**src/rtl/seq_pkg.sv**
```systemverilog
// Shared opcode and state definitions for the ALU sequencer.
package seq_pkg;

    localparam logic [3:0] OP_LDA = 4'h0;
    localparam logic [3:0] OP_ADD = 4'h1;
    localparam logic [3:0] OP_SUB = 4'h2;
    localparam logic [3:0] OP_JMP = 4'h3;
    localparam logic [3:0] OP_OUT = 4'hE;
    localparam logic [3:0] OP_HLT = 4'hF;

    typedef enum logic [2:0] {
        S_IDLE    = 3'd0,
        S_FETCH   = 3'd1,
        S_DECODE  = 3'd2,
        S_READ_OP = 3'd3,
        S_EXEC    = 3'd4,
        S_HALT    = 3'd5
    } state_e;

endpackage

```
**src/rtl/alu_sequencer_mem_read_port.sv**
```systemverilog
// Memory read port: holds request and address until ack, then forces one idle
// cycle so back-to-back reads are always separated.
module mem_read_port #(
    parameter int ADDR_W = 4
) (
    input  logic              clk_i,
    input  logic              rst_ni,
    input  logic              req_i,
    input  logic [ADDR_W-1:0] addr_i,
    input  logic              ack_i,
    output logic              rd_o,
    output logic [ADDR_W-1:0] addr_o,
    output logic              accept_o,
    output logic              gap_o
);

    logic gap_q;

    assign rd_o     = req_i & ~gap_q;
    assign addr_o   = addr_i;
    assign accept_o = rd_o & ack_i;
    assign gap_o    = gap_q;

    always_ff @(posedge clk_i or negedge rst_ni) begin
        if (!rst_ni) begin
            gap_q <= 1'b0;
        end else begin
            gap_q <= accept_o;
        end
    end

endmodule

```
**src/rtl/alu_sequencer.sv**
```systemverilog
// Fetch/decode/execute control for an external 8-bit add/subtract ALU.
module alu_sequencer
    import seq_pkg::*;
#(
    parameter int ADDR_W   = 4,
    parameter int DATA_W   = 8,
    parameter int START_PC = 0
) (
    input  logic              CLK,
    input  logic              RST_n,
    input  logic              run,
    output logic [ADDR_W-1:0] mem_addr,
    output logic              mem_rd,
    input  logic              mem_ack,
    input  logic [DATA_W-1:0] mem_data,
    output logic [DATA_W-1:0] alu_a,
    output logic [DATA_W-1:0] alu_b,
    output logic              alu_sub,
    output logic              alu_oe,
    input  logic [DATA_W-1:0] alu_result,
    input  logic              alu_cout,
    output logic [DATA_W-1:0] out_port,
    output logic              out_valid,
    output logic              carry,
    output logic              halted
);

    state_e              state_q, state_d;
    logic [ADDR_W-1:0]   pc_q, pc_d;
    logic [DATA_W-1:0]   acc_q, acc_d;
    logic [DATA_W-1:0]   b_q, b_d;
    logic [DATA_W-1:0]   ir_q, ir_d;
    logic [DATA_W-1:0]   out_q, out_d;
    logic                carry_q, carry_d;
    logic                outv_q, outv_d;

    logic                rd_req;
    logic [ADDR_W-1:0]   rd_addr;
    logic                rd_accept;
    logic                rd_gap;
    logic [3:0]          opcode;
    logic [ADDR_W-1:0]   operand;

    assign opcode  = ir_q[DATA_W-1 -: 4];
    assign operand = ir_q[ADDR_W-1:0];
    assign rd_req  = (state_q == S_FETCH) || (state_q == S_READ_OP);
    assign rd_addr = (state_q == S_FETCH) ? pc_q : operand;

    mem_read_port #(.ADDR_W(ADDR_W)) u_rd_port (
        .clk_i    (CLK),
        .rst_ni   (RST_n),
        .req_i    (rd_req),
        .addr_i   (rd_addr),
        .ack_i    (mem_ack),
        .rd_o     (mem_rd),
        .addr_o   (mem_addr),
        .accept_o (rd_accept),
        .gap_o    (rd_gap)
    );

    always_comb begin
        state_d = state_q;
        pc_d    = pc_q;
        acc_d   = acc_q;
        b_d     = b_q;
        ir_d    = ir_q;
        out_d   = out_q;
        carry_d = carry_q;
        outv_d  = 1'b0;
        case (state_q)
            S_IDLE: begin
                if (run) state_d = S_FETCH;
            end
            S_FETCH: begin
                if (rd_accept) begin
                    ir_d    = mem_data;
                    pc_d    = pc_q + ADDR_W'(1);
                    state_d = S_DECODE;
                end
            end
            S_DECODE: begin
                case (opcode)
                    OP_LDA, OP_ADD, OP_SUB: state_d = S_READ_OP;
                    OP_JMP: begin
                        pc_d    = operand;
                        state_d = S_FETCH;
                    end
                    OP_OUT: begin
                        out_d   = acc_q;
                        outv_d  = 1'b1;
                        state_d = S_FETCH;
                    end
                    OP_HLT:  state_d = S_HALT;
                    default: state_d = S_FETCH;
                endcase
            end
            S_READ_OP: begin
                // Operand is captured on ack; the state advances in the idle cycle after it.
                if (rd_accept) begin
                    if (opcode == OP_LDA) acc_d = mem_data;
                    else                  b_d   = mem_data;
                end
                if (rd_gap) state_d = (opcode == OP_LDA) ? S_FETCH : S_EXEC;
            end
            S_EXEC: begin
                acc_d   = alu_result;
                carry_d = alu_cout;
                state_d = S_FETCH;
            end
            S_HALT:  state_d = S_HALT;
            default: state_d = S_IDLE;
        endcase
    end

    always_ff @(posedge CLK or negedge RST_n) begin
        if (!RST_n) begin
            state_q <= S_IDLE;
            pc_q    <= ADDR_W'(START_PC);
            acc_q   <= '0;
            b_q     <= '0;
            ir_q    <= '0;
            out_q   <= '0;
            carry_q <= 1'b0;
            outv_q  <= 1'b0;
        end else begin
            state_q <= state_d;
            pc_q    <= pc_d;
            acc_q   <= acc_d;
            b_q     <= b_d;
            ir_q    <= ir_d;
            out_q   <= out_d;
            carry_q <= carry_d;
            outv_q  <= outv_d;
        end
    end

    assign alu_a     = acc_q;
    assign alu_b     = b_q;
    assign alu_oe    = (state_q == S_EXEC);
    assign alu_sub   = (state_q == S_EXEC) && (opcode == OP_SUB);
    assign out_port  = out_q;
    assign out_valid = outv_q;
    assign carry     = carry_q;
    assign halted    = (state_q == S_HALT);

endmodule

```
**config.mk**
```make
export PLATFORM = ihp-sg13g2
export DESIGN_NAME = alu_sequencer
export DESIGN_NICKNAME = d
export VERILOG_FILES = /design/src/rtl/seq_pkg.sv /design/src/rtl/alu_sequencer_mem_read_port.sv /design/src/rtl/alu_sequencer.sv
export SDC_FILE = /design/constraint.sdc
export NUM_CORES = 1
export LEC_CHECK = 0
export CAP_MARGIN = 40
export CORE_UTILIZATION = 55
export CTS_CLUSTER_SIZE = 4
export DETAILED_ROUTE_END_ITERATION = 8
export DONT_BUFFER_PORTS = 1
export PLACE_DENSITY = 0.77
export RECOVER_POWER = 50
export SLEW_MARGIN = 20
export SYNTH_ARGS = -nofsm -noshare
export SYNTH_HDL_FRONTEND = slang
export SYNTH_SLANG_ARGS = --single-unit
```
**constraint.sdc**
```tcl
create_clock -name CLK -period 1.2 [get_ports CLK]
set_input_delay 0.06 -clock CLK [delete_from_list [all_inputs] [get_ports CLK]]
set_output_delay 0.06 -clock CLK [all_outputs]
set_load 0.005 [all_outputs]
```
==> impl_metrics.json <==
{
  "status": "complete, but fails checks",
  "violations": "fanout limit",
  "cts-htree-levels": 3,
  "drt_wl_total_um": 6560,
  "avgSynthCellArea_um2": 22.6,
  "grt.overflow.total": 0,
  "netlist_area_mm2": 0.00353,
  "synthCells": 156,
  "area.growth.synth_to_final_pct": 16.7,
  "drive_gt1_share_pct": 15.8,
  "power_frac_comb_pct": 25.1,
  "drtAntennaViolNets": 0,
  "drv_cap": 0,
  "grt_max_degree": 43,
  "place_area_mm2": 0.00362,
  "p_leak_nw": 151,
  "slew_headroom_pct": 55.1,
  "drv_fanout": 1,
  "fmax_ghz": 0.891,
  "path_delay_family": "buffers and inverters",
  "fin_area_mm2": 0.00411,
  "drc": 0,
  "p_int_mw": 3.85,
  "finalHoldViolations": 0,
  "core_area_mm2": 0.00602,
  "boundaryPins": 55,
  "drt_iter0_markers": 59,
  "track_usage_pct": 7.07,
  "final-setup-viol-count": 0,
  "critPathKind": "flip-flop to flip-flop",
  "wl_per_cell_um": 32.5,
  "port_buffers": 0,
  "p_total_mw": 5.08,
  "fin_crit_ns": 1.12,
  "die_h_um": 115,
  "tightest_slew_ns": 1.13,
  "pwr-share-clk_pct": 11.8,
  "hpwl_um": 4730,
  "cp_num_buf_inv": 2,
  "synth_cell_types": 26,
  "cpMaxStageDelayCell": "dfrbpq_1",
  "die_w_um": 115,
  "numCtsBuffers": 9,
  "crit_path_max_fanout": 8,
  "grt_pass1_vias": 1437,
  "cp_cell_sequence": "nand3b_1 -> buf_2 -> nor3_2 -> buf_4 -> mux2_1 -> mux2_1",
  "n_antenna_cell": 0,
  "peakVddDrop_uv": 5630,
  "cp.required_ns": 1.31,
  "synth_seq_area_share_pct": 58.4,
  "finalMaxSlewViolations": 0,
  "min_period_over_period_pct": 93.6,
  "fin_worst_skew_ns": 0.00483,
  "num_rows": 20,
  "clk_pin_slew_ns": 0.05,
  "path_common_cell": "mux2_1",
  "die_area_mm2": 0.0132,
  "ys_seq_elements": 42,
  "startpoint_type": "flip-flop",
  "endpoint_kind": "flip-flop",
  "nFillCells": 257,
  "cts.sinks": 42,
  "cts_tree": "built",
  "initial_core_util_pct": 58.5,
  "pwr_density_cell_mw_per_mm2": 1230,
  "vias": 1328,
  "cts-root-buf": "buf_4",
  "p_seq_share_pct": 63.1,
  "max_stage_delay_ns": 0.18,
  "hold_class": "input port to flip-flop",
  "synth_fp_nets": 177,
  "arrival_ns": 1.23,
  "cts_max_path_buffers": 2,
  "well_tap_count": 0,
  "swShare_pct": 24.2,
  "viasPerCell": 6.57,
  "layout.nets": 219,
  "final_common_cell": "mux2_1",
  "clk_latency_ns": 0.23,
  "dr.pass1.iters": 4,
  "grt_pass1_wl_um": 9980,
  "yosysWarnings": 1,
  "grt_antenna_before_repair": 0,
  "p_sw_mw": 1.23,
  "final_cell_mix": "mux2_1, dfrbpq_1, dlygate4sd3_1",
  "globalplace.congestion": 0.511
}
metrics by stage:
| stage | utilization (%) | hold WS, ns | TNS, ns | instances | setup WS (ns) |
|---|---|---|---|---|---|
| floorplan | - | 0.157 | 0 | 156 | 0.0633 |
| global placement | 60.1 | 0.179 | 0 | 168 | 0.0645 |
| detailed placement | 60.1 | 0.172 | 0 | 168 | 0.00470 |
| CTS | 67.5 | -0.0583 | 0 | 200 | 0.0129 |
| global route | 68.3 | 0.0359 | -0.00815 | 202 | -0.00815 |
| finish | 68.3 | 0.0522 | 0 | 202 | 0.0772 |
power groups by stage:
stage / logic, mW / registers, mW / clock network [mW]
2_1_floorplan: 0.949 / 3.09 / 0
3_3_place_gp: 1.12 / 3.22 / 0
3_5_place_dp: 1.17 / 3.24 / 0
4_1_cts: 1.22 / 3.23 / 0.614
5_1_grt: 1.39 / 3.29 / 0.665
6_report: 1.27 / 3.20 / 0.600
synth_stat cells:
library cell  count  area share, %
nor4_1            2           0.62
mux2_2            1           0.57
nor2b_1           5            1.3
nor3_1            2           0.51
inv_2             2           0.41
dfrbpq_1         42             58
nand3b_1          1           0.36
nor4_2            1           0.62
o21ai_1           6            1.5
nand2b_2          1           0.41
nor2_2            1           0.31
mux2_1           43             22
buf_2             3           0.77
and2_1            3           0.77
a221oi_1          3            1.2
nand2_1           5            1.0
a21o_1            1           0.36
buf_1             1           0.21
nand2b_1          4            1.0
and4_1            1           0.41
inv_1             1           0.15
nand3_1           3           0.77
nor2_1           13            2.7
nor3_2            3            1.4
or2_1             2           0.51
a21oi_1           6            1.5
routing by layer:
layer / GRT usage (%) / wire length [µm]
Metal2: 18.4 / 3580
Metal3: 10.8 / 2900
Metal4: 0 / 80
Metal5: 0 / 0
cell type report:
cell class	count	area [µm²]	share of cell area, %
repair buffers	35	439	10.7
multi-input cells	107	1430	34.8
inverters	3	20.0	0.485
flip-flops and latches	42	2060	50.1
clock buffers	9	131	3.18
clock inverters	6	32.7	0.794
cell families after synthesis:
group                  count (synthesis)  share of synthesized area (%)
and+or+nand+nor                       47                           12.7
muxes                                 44                           22.7
AOI/OAI and AO/OA                     16                           4.68
buffers and inverters                  7                           1.54
DFF                                   42                           58.4
worst paths after layout:
check                                 from  slack [ns]  cells past startpoint         endpoint
setup / recovery           u_rd_port.gap_o        0.08                      6         alu_a[2]
hold / removal                 mem_data[4]        0.05                      2         alu_a[4]
setup reg to reg           u_rd_port.gap_o        0.08                      6         alu_a[2]
hold reg to reg                 state_q[2]        0.28                      1  u_rd_port.gap_o
max in group asynchronous            RST_n        0.16                      1         alu_a[2]
min in group asynchronous            RST_n        0.99                      1         alu_b[5]
state kept, by name, indices dropped and copies added (netlist names):
name             cells
u_rd_port.gap_o      1
alu_a                8
carry                1
state_q              3
ir_q                 8
alu_b                8
out_port             8
pc_q                 4
out_valid            1
repair_timing:
action                                  4_1_cts  5_1_grt
endpoints found under the setup margin        8       14
hold endpoints to repair                     67       42
hold buffers                                 17        1
setup buffers                                 0        1
gates resized for setup                       3        8
(Power assumes the default switching activity.)
